--- config.mk ---
export PLATFORM = asap7
export DESIGN_NAME = branch_ctrl
export DESIGN_NICKNAME = d
export VERILOG_FILES = /design/src/rtl/branch_ctrl.sv
export SDC_FILE = /design/constraint.sdc
export NUM_CORES = 1
export LEC_CHECK = 0
export BUFFER_PORTS_ARGS = -buffer_cell BUFx2_ASAP7_75t_R
export CORE_UTILIZATION = 30
export CORNER = BC
export CTS_CLUSTER_DIAMETER = 5
export DETAILED_ROUTE_END_ITERATION = 10
export GPL_TIMING_DRIVEN = 1
export PLACE_DENSITY = 0.66
export SYNTH_ARGS = -nofsm -noshare
export SYNTH_HDL_FRONTEND = slang
export SYNTH_SLANG_ARGS = --single-unit
--- constraint.sdc ---
# times in ps, capacitances in fF
create_clock -name clk -period 530 [get_ports clk]
set_input_delay 79.5 -clock clk [delete_from_list [all_inputs] [get_ports clk]]
set_output_delay 79.5 -clock clk [all_outputs]
set_load 5 [all_outputs]
--- src/rtl/branch_ctrl.sv ---
// rtl/branch_ctrl.sv - D-stage branch resolution, redirect, delay-slot tracking and branch counters
//
// Ports:
//   clk, reset                 clock and synchronous active-high reset
//   d_valid, d_br_op           D-stage instruction valid and branch kind (001 beq, 010 bne)
//   d_pc, d_imm16              D-stage PC and branch offset field
//   rs_val/rt_val              forwarded operand values
//   rs_ready/rt_ready          operand valid flags
//   stall_ext, flush           external stall and pipeline flush
//   cmp_srca/cmp_srcb/cmp_op   comparator drive
//   cmp_allow                  comparator result
//   npc_sel, npc_target        fetch redirect and branch target
//   stall_d                    branch operand hazard stall
//   ds_flag                    D-stage instruction sits in a delay slot
//   br_total_cnt/br_taken_cnt  resolved / taken branch counters

module branch_ctrl (
    input  logic        clk,
    input  logic        reset,
    input  logic        d_valid,
    input  logic [2:0]  d_br_op,
    input  logic [31:0] d_pc,
    input  logic [15:0] d_imm16,
    input  logic [31:0] rs_val,
    input  logic [31:0] rt_val,
    input  logic        rs_ready,
    input  logic        rt_ready,
    input  logic        stall_ext,
    input  logic        flush,
    output logic [31:0] cmp_srca,
    output logic [31:0] cmp_srcb,
    output logic [2:0]  cmp_op,
    input  logic        cmp_allow,
    output logic        npc_sel,
    output logic [31:0] npc_target,
    output logic        stall_d,
    output logic        ds_flag,
    output logic [31:0] br_total_cnt,
    output logic [31:0] br_taken_cnt
);

    typedef enum logic [1:0] {
        ST_IDLE = 2'd0,
        ST_WAIT = 2'd1,
        ST_SLOT = 2'd2
    } state_t;

    state_t      state_q, state_d;
    logic        ds_flag_q, ds_flag_d;
    logic [31:0] total_q, total_d;
    logic [31:0] taken_q, taken_d;

    logic br_in_d;
    logic ops_ready;
    logic resolve;

    assign br_in_d   = d_valid && ((d_br_op == 3'b001) || (d_br_op == 3'b010));
    assign ops_ready = rs_ready && rt_ready;
    assign resolve   = br_in_d && ops_ready && !stall_ext && !flush;

    assign cmp_srca   = rs_val;
    assign cmp_srcb   = rt_val;
    assign cmp_op     = br_in_d ? d_br_op : 3'b000;
    // Word offset, sign-extended and scaled to bytes; the sum wraps at 2^32.
    assign npc_target = d_pc + 32'd4 + {{14{d_imm16[15]}}, d_imm16, 2'b00};
    assign stall_d    = br_in_d && !ops_ready && !flush;
    assign npc_sel    = resolve && cmp_allow;

    always_comb begin
        state_d = state_q;
        total_d = total_q;
        taken_d = taken_q;

        if (resolve) begin
            total_d = total_q + 32'd1;
            if (cmp_allow) begin
                taken_d = taken_q + 32'd1;
            end
        end

        if (flush) begin
            state_d = ST_IDLE;
        end else begin
            case (state_q)
                ST_IDLE: begin
                    if (resolve)      state_d = ST_SLOT;
                    else if (stall_d) state_d = ST_WAIT;
                end
                ST_WAIT: begin
                    if (resolve)                     state_d = ST_SLOT;
                    else if (stall_d || stall_ext)   state_d = ST_WAIT;
                    else                             state_d = ST_IDLE;
                end
                ST_SLOT: begin
                    // A branch sitting in the slot opens a fresh slot of its own.
                    if (resolve)                                  state_d = ST_SLOT;
                    else if (d_valid && !stall_d && !stall_ext)   state_d = ST_IDLE;
                end
                default: state_d = ST_IDLE;
            endcase
        end

        ds_flag_d = (state_d == ST_SLOT);
    end

    always_ff @(posedge clk) begin
        if (reset) begin
            state_q   <= ST_IDLE;
            ds_flag_q <= 1'b0;
            total_q   <= 32'd0;
            taken_q   <= 32'd0;
        end else begin
            state_q   <= state_d;
            ds_flag_q <= ds_flag_d;
            total_q   <= total_d;
            taken_q   <= taken_d;
        end
    end

    assign ds_flag      = ds_flag_q;
    assign br_total_cnt = total_q;
    assign br_taken_cnt = taken_q;

endmodule

**Word-level counts from Yosys, hierarchy flattened**

Cells that the tools add are included.

- Input port bits: 123
- Output and inout bits: 166
- Logic and storage cells: 40
- Bits in registers: 67

- Equality and inequality tests: 5
- Multiplexer cells: 9
- Reductions and logical operators: 18
- $add $sub $neg: 4

Operator list:

| kind | count |
|---|---|
| adder 32 x 1 -> 32 bit, second input constant | 2 |
| adder 32 x 3 -> 32 bit, second input constant | 1 |
| adder 32 bit | 1 |
| two-way mux 2 bit | 6 |
| logical AND 1 bit | 10 |
| case mux 2 bit (3 select lines) | 1 |
| == test 2 bit, second input constant | 2 |
| zero test 1 bit | 4 |
| == test 3 x 1 -> 1 bit, second input constant | 1 |
| == test 3 x 2 -> 1 bit, second input constant | 1 |
| two-way mux 3 bit | 1 |
| == test 2 x 1 -> 1 bit, second input constant | 1 |
| zero test 2 bit | 1 |
| logical OR 1 bit | 2 |
| AND reduction 2 bit | 1 |
| two-way mux 1 bit | 1 |

**Logic depth before layout (Yosys ltp)**

Gate-level depths: netlist (run 1).

- Depth in word-level cells: 13
- Mapped depth: 10
- Gate-level depth less buffers: 9

**Worst setup path after synthesis (run 1)**

Ideal clock, no wire load.

- Kind: input -> output
- Start point: in d_imm16[2]
- End point: out npc_target[27]
- Arrival time: 297.0 ps
- Path buffers: 0
- Slack: 153.5 ps
- Stages: 9
- Required time: 450.5 ps
- Path through: XOR2x2 AO31x2 AO22x1 AO221x1 AO32x1 AO21x1 AO221x1 AND4x1 OR4x1

- Cells in the longest elaborated chain, start to end: 1

Ends and longest elaborated chain:

| item | RTL line | text |
|---|---|---|
| from (decl) | 23 | `input logic [15:0] d_imm16,` |
| adder 32 bit | 65 | `assign npc_target = d_pc + 32'd4 + {{14{d_imm16[15]}}, d_imm16, 2'b00};` |
| to (decl) | 35 | `output logic [31:0] npc_target,` |

No other way between the ends.

**Final worst setup path (run 1)**

- Start point: in d_imm16[2]
- End point: out npc_target[24]

Same word-level chain as after synthesis.

==> summary.md, run 1 <==
| Metric | Value |
|---|---|
| Worst supply voltage drop on vdd | `1.79 mV` |
| Worst path slowest cell | `OR4x1_ASAP7_75t_R` |
| CP endpoint kind | `output pin` |
| Yosys Warn Count | `1` |
| Worst slew slack as a fraction of its limit | `63.3%` |
| Flops & latches, synth | `66` |
| Max Clock Skew | `2.58 ps` |
| Half-perimeter wire length of the detailed placement result | `1340 µm` |
| Area of the core | `265 µm²` |
| Number of global-route vias before repair | `5704` |
| Number of antenna repair diodes | `0` |
| Final Cycle Share | `78.5%` |
| Most common flop cell mapped by yosys | `DFFHQNx1_ASAP7_75t_R` |
| H-tree levels | `3` |
| Chain of cells forming the critical path | `BUFx2, XOR2x2, AO31x2, AO32x1, AND5x1, OR4x1, AO21x1, AO221x1, AO21x1, XOR2x2, BUFx2` |
| PortBufs | `155` |
| Die height | `18.4 µm` |
| GRT busiest layer | `M2` |
| Final number of setup-violating endpoints | `0` |
| Width of the chip | `18.4 µm` |
| Final weighted congestion in routability-driven placement | `0.552` |
| Result of the run | `finished, final reports clean` |
| CP required | `451 ps` |
| Worst min path class | `register to register` |
| Synthesized area per cell | `0.116 µm²` |
| Post-route cell area | `91.3 µm²` |
| Count of final hold-check violations | `0` |
| Post-CTS setup buffers | `0` |
| Effective utilization at floorplan | `30.5%` |
| Async set or reset register ratio after synthesis | `0%` |
| Drt drc | `0` |
| Share of layout cells above drive strength 1 | `50.3%` |
| Wire length of the first global-routing pass | `2610 µm` |
| GR Util M3 | `10.3%` |
| DR WL/cell | `1.82 µm` |
| IO Count | `289` |
| Final #Nets | `906` |
| Worst slew pin tran | `118 ps` |
| Overflow left after global routing | `0` |
| Accumulated negative setup slack | `0 ps` |
| Vias post-DR | `5999` |
| Area of the die | `340 µm²` |
| Top cells by area, synth | `DFFHQNx1_ASAP7_75t_R 24%, XNOR2x2_ASAP7_75t_R 13%, AND2x2_ASAP7_75t_R 7.8%` |
| Total CTS buffers | `9` |
| Slowest Stage Delay on Critical Path | `34 ps` |
| Portion of the post-synthesis area used by sequential elements | `23.8%` |
| Fill cell total of the finished layout | `1290` |
| Relative area change from synthesis to final layout | `12.8%` |
| Clock tree from TritonCTS | `built` |
| Max-capacitance violation count | `0` |
| First DRT Iteration DRCs | `148` |
| Global Route Usage Sum | `5.69%` |
| Total number of placement rows | `60` |
| Buffers from clock root to sink, at most | `2` |
| Netlist area before placement | `81.0 µm²` |
| Final wirelength | `1650 µm` |
| Skew-Pair Late Insertion Delay | `46 ps` |
| M2 Track Usage GR | `12.5%` |
| Post-synthesis net count | `823` |
| Root Driver | `BUFx4_ASAP7_75t_R` |
| Fmax | `2.40 GHz` |
| Arr. time, crit path | `337 ps` |
| Unrepaired setup endpoints after global routing | `false` |
| Top-area cell type share of the netlist area | `23.8%` |
| Distinct cell type count of the synthesized netlist | `31` |
| M4 Resource Use GR | `2.37%` |
| Largest fanout on the critical path | `4` |
| Synthesized netlist cell count | `700` |
| Kind of critical path | `input port to output pin` |
| Power per unit of standard cell area | `5570 nW/µm²` |
| Pleak | `0.0630 µW` |
| Drt via density | `6.61` |
| Detailed-router iteration count before antenna repair | `3` |
| Library cell occupying the most area in the post-synthesis netlist | `DFFHQNx1_ASAP7_75t_R` |
| Top cells by instance count after synthesis | `91 x INVx1_ASAP7_75t_R, 84 x BUFx2_ASAP7_75t_R, 72 x AND2x2_ASAP7_75t_R, 66 x DFFHQNx1_ASAP7_75t_R, 66 x XNOR2x2_ASAP7_75t_R` |
| Clock-pin slew reported for the worst setup and hold paths after clock tree synthesis | `16 ps` |
| DRT antenna net count | `0` |
| Most used standard cell by instance count after synthesis | `INVx1_ASAP7_75t_R` |
| Time the final worst path needs with I/O delays and setup | `416 ps` |
| Placed cell areas | `89.7 µm²` |
| Sinks on Clock Net | `66` |
| Number of hold buffers added after CTS | `0` |
| Quantity of gates resized following cts | `0` |
| Maximum number of pins on one net before global-route repair | `63` |
| Startpoint class of the critical path | `input port` |
| Count of final max-slew check failures | `0` |
## state kept, by name (all words and copies together), names as in the netlist
signal	count
br_taken_cnt	32
br_total_cnt	32
state_q	2
## power breakdown
| part | leakage [µW] | internal, µW | switching, µW |
|---|---|---|---|
| sequential | 0.0109 | 187 | 0.111 |
| combinational | 0.0510 | 95.3 | 94.8 |
| clock | 0.00117 | 64.2 | 67.3 |
| total | 0.0630 | 347 | 162 |
## per-stage QoR
stage,hold slack [ps],utilization (%),total power [µW],setup WS [ps],std cells
global placement,45.4,33.9,385,108,892
detailed placement,45.4,33.9,385,106,892
finish,45.7,34.5,509,114,908
CTS,45.7,34.5,512,114,908
floorplan,42.7,-,369,153,700
global route,45.6,34.5,523,109,908
## layout make-up
| cell class | count | area (µm²) | share of cell area (%) |
|---|---|---|---|
| Tap cell | 120 | 3.50 | 3.83 |
| Multi-Input combinational cell | 458 | 51.6 | 56.5 |
| Sequential cell | 66 | 19.2 | 21.1 |
| Clock buffer | 15 | 1.53 | 1.68 |
| Tie cell | 1 | 0.0437 | 0.0479 |
| Clock inverter | 1 | 0.0729 | 0.0798 |
| Timing Repair Buffer | 156 | 11.4 | 12.5 |
| Inverter | 91 | 3.98 | 4.36 |
## worst max-delay path, delay by kind of cell
kind | cells | cell delay, ps
buf+inv | 2 | 32
compound gates | 5 | 118
xor+xnor | 2 | 49
simple gates | 2 | 55
## placed cells by master, fill, tap and decap left out, types with 4 or more instances in the layout
cell type and n:
AND2x2_ASAP7_75t_R 72, AO31x2_ASAP7_75t_R 4, DFFHQNx1_ASAP7_75t_R 66, XNOR2x1_ASAP7_75t_R 4, XNOR2x2_ASAP7_75t_R 66, OR3x1_ASAP7_75t_R 29
NAND2x1_ASAP7_75t_R 27, OR5x1_ASAP7_75t_R 15, AND3x1_ASAP7_75t_R 47, OA211x2_ASAP7_75t_R 5, XOR2x2_ASAP7_75t_R 35, AO221x1_ASAP7_75t_R 4
INVx1_ASAP7_75t_R 91, OR2x2_ASAP7_75t_R 17, BUFx4_ASAP7_75t_R 9, OA21x2_ASAP7_75t_R 13, AND4x1_ASAP7_75t_R 5, AO32x1_ASAP7_75t_R 11
BUFx2_ASAP7_75t_R 157, MAJx2_ASAP7_75t_R 10, BUFx4f_ASAP7_75t_R 4, OR4x1_ASAP7_75t_R 25, OAI21x1_ASAP7_75t_R 14, AO21x1_ASAP7_75t_R 23
NOR2x1_ASAP7_75t_R 21
## cells by family after synthesis
kind of cell / Yosys count / share of synthesized area (%)
xor+xnor: 105 / 20.9
flops: 66 / 23.8
fa+ha+maj: 10 / 1.62
compound gates: 80 / 11.5
other cells: 1 / 0.0540
buf+inv: 175 / 12.5
simple gates: 263 / 29.8
## worst paths after layout
kind | endpoint | startpoint | slack [ps] | cells after the start
max | npc_target[24] | d_imm16[2] | 114 | 11
min | state_q[0]$_SDFF_PP0_ | state_q[0]$_SDFF_PP0_ | 46 | 2
max reg2reg | br_taken_cnt[31]$_SDFFE_PP0P_ | br_taken_cnt[3]$_SDFFE_PP0P_ | 182 | 9
min reg2reg | state_q[0]$_SDFF_PP0_ | state_q[0]$_SDFF_PP0_ | 46 | 2
## routing by layer
layer	vias to the layer above	share of wire, %	wire (µm)
M5	40	7.4	122
M4	191	9.6	159
M3	327	44	720
M1	2412	-	-
M6	0	0.24	4
M2	3029	39	645
M7	-	0	0
Note: power is estimated with default switching activity, not from simulation.
==> run 2, diff against run 1 <==
ABC_AREA = 1   (was unset)
PLACE_DENSITY = 0.65   (was 0.66)
clock period = 340 ps   (was 530 ps; I/O delays follow)
==> summary.md, run 2 <==
| Metric | Value |
|---|---|
| Share of power burned in combinational logic | `41.8%` |
| Fmax | `3.06 GHz` |
| Netlist area before placement | `106 µm²` |
| Number of hold buffers added after CTS | `0` |
| Worst Reg-to-Reg Cells | `9` |
| Buffers from clock root to sink, at most | `2` |
| Library cell occupying the most area in the post-synthesis netlist | `DFFHQNx1_ASAP7_75t_R` |
| Unrepaired setup endpoints after global routing | `false` |
| Worst slew pin tran | `95.1 ps` |
| Effective utilization at floorplan | `30.4%` |
| Area of the die | `433 µm²` |
| Detailed-router iteration count before antenna repair | `3` |
| Wire length of the first global-routing pass | `3400 µm` |
| Part of the total power dissipated in sequential elements | `31.0%` |
| Total number of placement rows | `69` |
| Final number of setup-violating endpoints | `0` |
| Post-route insts no fill | `1195` |
| Power dissipated by switching net loads | `337 µW` |
| Count of final max-slew check failures | `0` |
| Maximum number of pins on one net before global-route repair | `37` |
| Switching portion of total power | `35.8%` |
| Count of final hold-check violations | `0` |
| Synthesized area per cell | `0.111 µm²` |
| Number of global-route vias before repair | `7313` |
| H-tree levels | `3` |
| Global Route Usage Sum | `5.92%` |
| PortBufs | `155` |
| Worst slew slack as a fraction of its limit | `70.3%` |
| Synthesized netlist cell count | `959` |
| Drt drc | `0` |
| Hold depth | `3` |
| Post-CTS setup buffers | `0` |
| Accumulated negative setup slack | `0 ps` |
| Time the final worst path needs with I/O delays and setup | `326 ps` |
| Portion of the post-synthesis area used by sequential elements | `18.1%` |
| Most common cell after layout, fill and taps aside | `BUFx2_ASAP7_75t_R` |
| Result of the run | `finished, final reports clean` |
| Largest fanout on the critical path | `10` |
| Total CTS buffers | `9` |
| Share of layout cells above drive strength 1 | `36.3%` |
| Max Clock Skew | `3.11 ps` |
| Worst min path class | `input port to register` |
| Worst supply voltage drop on vdd | `2.18 mV` |
| Top cells by area, synth | `DFFHQNx1_ASAP7_75t_R 18%, XOR2x2_ASAP7_75t_R 11%, NOR2x1_ASAP7_75t_R 9.3%` |
| Power per unit of standard cell area | `7980 nW/µm²` |
| Area of the core | `349 µm²` |
| CP required | `289 ps` |
| Sinks on Clock Net | `66` |
| Relative area change from synthesis to final layout | `11.3%` |
| Overflow left after global routing | `0` |
| Critical R2R Capture | `br_total_cnt[23]$_SDFFE_PP0P_` |
| Half-perimeter wire length of the detailed placement result | `1810 µm` |
| Distinct cell type count of the synthesized netlist | `33` |
| Final weighted congestion in routability-driven placement | `0.554` |
| Max-capacitance violation count | `0` |
| Quantity of gates resized following cts | `0` |
| Vias post-DR | `7677` |
| Hold Path End | `state_q[1]$_SDFF_PP0_` |
| Async set or reset register ratio after synthesis | `0%` |
| Number of antenna repair diodes | `0` |
| Minimum hold slack | `27.0 ps` |
| First DRT Iteration DRCs | `88` |
| Skew-Pair Late Insertion Delay | `47 ps` |
| Setup slack of the most critical reg-to-reg path | `96 ps` |
| Most common flop cell mapped by yosys | `DFFHQNx1_ASAP7_75t_R` |
| Post-route cell area | `118 µm²` |
| Final wirelength | `2130 µm` |
| DRT antenna net count | `0` |
| Arr. time, crit path | `275 ps` |
| Internal cell power | `604 µW` |
| Startpoint class of the critical path | `input port` |
| Top library cells by usage in the layout, fill and taps aside | `155 x BUFx2_ASAP7_75t_R, 137 x INVx1_ASAP7_75t_R, 113 x NOR2x1_ASAP7_75t_R` |
| Hold path start | `d_valid` |
| Top-area cell type share of the netlist area | `18.1%` |
| IO Count | `289` |
| CP endpoint kind | `output pin` |
| Clock tree from TritonCTS | `built` |
| Post-synthesis net count | `1082` |
| Root Driver | `BUFx4_ASAP7_75t_R` |
| Reg-to-reg startpoint | `br_total_cnt[1]$_SDFFE_PP0P_` |
| Clock-pin slew reported for the worst setup and hold paths after clock tree synthesis | `16 ps` |
| Final Cycle Share | `96.0%` |
| Width of the chip | `20.8 µm` |
| Portion of total power attributed to the clock network | `27.2%` |
| Placed cell areas | `116 µm²` |
| Most used standard cell by instance count after synthesis | `INVx1_ASAP7_75t_R` |
| Top cells by instance count after synthesis | `137 x INVx1_ASAP7_75t_R, 113 x NOR2x1_ASAP7_75t_R, 110 x NAND2x1_ASAP7_75t_R, 80 x AOI21x1_ASAP7_75t_R, 78 x BUFx2_ASAP7_75t_R` |
| Number of cells in the design after placement | `1180` |
| Kind of critical path | `input port to output pin` |
| Pleak | `0.0758 µW` |
| DR WL/cell | `1.78 µm` |
| Final #Nets | `1176` |
| Die height | `20.8 µm` |
| Drt via density | `6.42` |
| Flops & latches, synth | `66` |
| Yosys Warn Count | `1` |
[run 2: cell count changes after synthesis, sizes merged, moves of 14 or more]
cell / delta
NAND2: +102
AOI21: +79
AND2: -30
OAI21: +33
OA21: +14
NOR2: +102
XOR2: +37
OR4: -22
NAND3: +17
OR3: -29
INV: +55
XNOR2: -52
[run 2: worst max-delay path: stages]
cell	delay, ps
BUFx2_ASAP7_75t_R	26
XOR2x2_ASAP7_75t_R	36
XNOR2x2_ASAP7_75t_R	33
NOR2x2_ASAP7_75t_R	14
NAND2x1_ASAP7_75t_R	15
NOR2x1_ASAP7_75t_R	12
AND2x2_ASAP7_75t_R	18
OAI21x1_ASAP7_75t_R	8
NAND2x1_ASAP7_75t_R	15
XNOR2x1_ASAP7_75t_R	17
BUFx2_ASAP7_75t_R	20
[run 2: cells by family after synthesis]
| group | share of synthesized area (%) |
|---|---|
| xor+xnor | 13.7 |
| buf+inv | 11.9 |
| simple gates | 36.6 |
| fa+ha+maj | 0.124 |
| other cells | 0.0412 |
| flops | 18.1 |
| compound gates | 19.5 |
[run 2: final cells by class]
| type | count | area [µm²] |
|---|---|---|
| fill | 1657 | 231 |
| tap | 138 | 4.02 |
| multi-input combinational | 666 | 74.2 |
| tie | 1 | 0.0437 |
| inverter | 146 | 6.52 |
| clock inverter | 2 | 0.175 |
| clock buffer | 13 | 1.85 |
| sequential | 66 | 19.2 |
| timing repair buffer | 163 | 12.0 |
[run 2: worst max path at each step]
stage	cells after the start	startpoint	endpoint	slack [ps]
after floorplan	10	d_imm16[15]	npc_target[27]	61
after global placement	11	d_imm16[15]	npc_target[29]	17
after detailed placement	11	d_imm16[15]	npc_target[29]	16
after CTS	11	d_imm16[15]	npc_target[29]	15
after global routing	13	d_imm16[15]	npc_target[28]	7
final	11	d_imm16[15]	npc_target[29]	14
[run 2: per-stage QoR]
stage          power [µW]  worst slack [ps]  utilization [%]
6_report              941              13.7             33.8
4_1_cts               948              15.3             33.8
3_5_place_dp          699              15.5             33.2
5_1_grt               970              7.01             33.8
3_3_place_gp          699              16.8             33.2
2_1_floorplan         666              61.0                -
[run 2: metal layers]
| layer | wire [µm] | track usage, % |
|---|---|---|
| M6 | 4 | 0.204 |
| M3 | 970 | 11.4 |
| M4 | 217 | 2.01 |
| M5 | 77 | 1.72 |
| M2 | 858 | 13.6 |
| M7 | 0 | 0 |
[run 2: power by group through the flow]
| stage | Combinational [µW] | Sequential [µW] | Clock, µW |
|---|---|---|---|
| after floorplan | 363 | 303 | 0 |
| after global placement | 396 | 303 | 0 |
| after detailed placement | 397 | 303 | 0 |
| after CTS | 397 | 292 | 259 |
| after global routing | 410 | 292 | 269 |
| final | 393 | 292 | 256 |
==> run 3, diff against run 2 <==
MAX_ROUTING_LAYER = M5   (was unset)
SKIP_CTS_REPAIR_TIMING = 1   (was unset)
==> summary.md, run 3 (synthesized netlist as in run 2, its figures left out) <==
| Metric | Value |
|---|---|
| Result of the run | `finished, final reports clean` |
| Pleak | `0.0763 µW` |
| Accumulated negative setup slack | `0 ps` |
| Area of the die | `433 µm²` |
| CP endpoint kind | `output pin` |
| Vias post-DR | `7550` |
| Sinks on Clock Net | `66` |
| Final weighted congestion in routability-driven placement | `0.607` |
| Root Driver | `BUFx4_ASAP7_75t_R` |
| Max-capacitance violation count | `0` |
| Relative area change from synthesis to final layout | `11.7%` |
| Maximum number of pins on one net before global-route repair | `37` |
| Hold depth | `3` |
| First DRT Iteration DRCs | `62` |
| Place WS | `15.9 ps` |
| Final WS setup | `14.5 ps` |
| Worst slew slack as a fraction of its limit | `69.5%` |
| Skew-Pair Late Insertion Delay | `47 ps` |
| Setup slack of the most critical reg-to-reg path | `96 ps` |
| CP required | `289 ps` |
| Fill cell total of the finished layout | `1663` |
| Hold Path End | `state_q[1]$_SDFF_PP0_` |
| Part of the total power dissipated in sequential elements | `29.4%` |
| Logic depth of the worst setup path including buffers | `11` |
| Hold path start | `d_valid` |
| Final number of setup-violating endpoints | `0` |
| Worst Reg-to-Reg Cells | `9` |
| Width of the chip | `20.8 µm` |
| Clock-pin slew reported for the worst setup and hold paths after clock tree synthesis | `17 ps` |
| Switching portion of total power | `35.0%` |
| Chain of cells forming the critical path | `BUFx2, XOR2x2, XNOR2x2, NOR2x2, NAND2x1, NOR2x1, AND2x2, OAI21x1, NAND2x1, XNOR2x1, BUFx2` |
| Overflow left after global routing | `0` |
| Max Clock Skew | `3.07 ps` |
| CP top delay family | `XOR/XNOR gates` |
| Start point of the critical path | `d_imm16[15]` |
| Buffering stage count on the worst path with inverters included | `2` |
| Final #Nets | `1176` |
| Global Route Usage Sum | `7.61%` |
| DRT antenna net count | `0` |
| Power dissipated by switching net loads | `347 µW` |
| Kind of critical path | `input port to output pin` |
| Final Cycle Share | `95.7%` |
| Wire length of the first global-routing pass | `3370 µm` |
| Worst slew pin tran | `97.7 ps` |
| Number of global-route vias before repair | `7356` |
| Critical R2R Capture | `br_total_cnt[23]$_SDFFE_PP0P_` |
| Fmax | `3.07 GHz` |
| Portion of total power attributed to the clock network | `30.9%` |
| Most common cell after layout, fill and taps aside | `BUFx2_ASAP7_75t_R` |
| Count of final max-slew check failures | `0` |
| Power per unit of standard cell area | `8360 nW/µm²` |
| Count of final hold-check violations | `0` |
| Top library cells by usage in the layout, fill and taps aside | `155 x BUFx2_ASAP7_75t_R, 137 x INVx1_ASAP7_75t_R, 113 x NOR2x1_ASAP7_75t_R` |
| Arr. time, crit path | `274 ps` |
| DR WL/cell | `1.77 µm` |
| Area of the core | `349 µm²` |
| Number of antenna repair diodes | `0` |
| Share of power burned in combinational logic | `39.7%` |
| Total number of placement rows | `69` |
| Total CTS buffers | `9` |
| H-tree levels | `3` |
| IO Count | `289` |
| Internal cell power | `644 µW` |
| Share of layout cells above drive strength 1 | `36.4%` |
| Slowest Stage Delay on Critical Path | `36 ps` |
| Largest fanout on the critical path | `10` |
| Worst path slowest cell | `XOR2x2_ASAP7_75t_R` |
| Die height | `20.8 µm` |
| Reg-to-reg startpoint | `br_total_cnt[1]$_SDFFE_PP0P_` |
| Half-perimeter wire length of the detailed placement result | `1810 µm` |
| Drt via density | `6.31` |
| Drt drc | `0` |
| Worst supply voltage drop on vdd | `2.87 mV` |
| Detailed-router iteration count before antenna repair | `3` |
| Buffers from clock root to sink, at most | `2` |
| Final wirelength | `2120 µm` |
| Effective utilization at floorplan | `30.4%` |
| Startpoint class of the critical path | `input port` |
| Worst min path class | `input port to register` |
| Clock tree from TritonCTS | `built` |
| Time the final worst path needs with I/O delays and setup | `325 ps` |
| PortBufs | `155` |
| Unrepaired setup endpoints after global routing | `false` |
## run 3: cell count changes in the layout (fill, tap and decap cells not counted), sizes merged
cell  previous run  this run
INV            148       149
## run 3: layout make-up
class / instances / area (µm²) / share of cell area [%]
tie cells: 1 / 0.0437 / 0.0369
multi-input cells: 666 / 74.2 / 62.6
repair buffers: 163 / 12.0 / 10.1
flip-flops and latches: 66 / 19.2 / 16.2
inverters: 146 / 6.52 / 5.50
clock inverters: 3 / 0.248 / 0.209
well taps: 138 / 4.02 / 3.40
clock buffers: 13 / 2.26 / 1.91
## run 3: through the flow
stage                     utilization (%)  power (µW)  instance area, µm²  std cells  hold slack (ps)
final                                34.0         991                 119       1196             26.2
after global routing                 34.0        1020                 119       1196             24.8
after CTS                            34.0         996                 119       1196             24.6
after detailed placement             33.2         699                 116       1180             39.6
after global placement               33.2         699                 116       1180             39.2
after floorplan                         -         666                 106        959             38.0
## run 3: worst min-delay path: stages
cell and delay, ps:
BUFx2_ASAP7_75t_R 11, AO21x1_ASAP7_75t_R 13, AOI221x1_ASAP7_75t_R 10
## run 3: power groups by stage
stage,Clock (µW),Sequential (µW),Combinational [µW]
final,306,292,394
after CTS,307,292,397
after detailed placement,0,303,397
after global routing,317,291,410
after floorplan,0,303,363
after global placement,0,303,396
## run 3: worst max path at each step
stage / end
2_1_floorplan: npc_target[27]
3_3_place_gp: npc_target[29]
3_5_place_dp: npc_target[29]
4_1_cts: npc_target[29]
5_1_grt: npc_target[29]
6_report: npc_target[29]
## run 3: layer usage
layer	wire length, µm	track usage, %
M7	0	-
M6	0	-
M5	76	1.57
M4	197	1.89
M3	966	11.5
M2	876	13.5
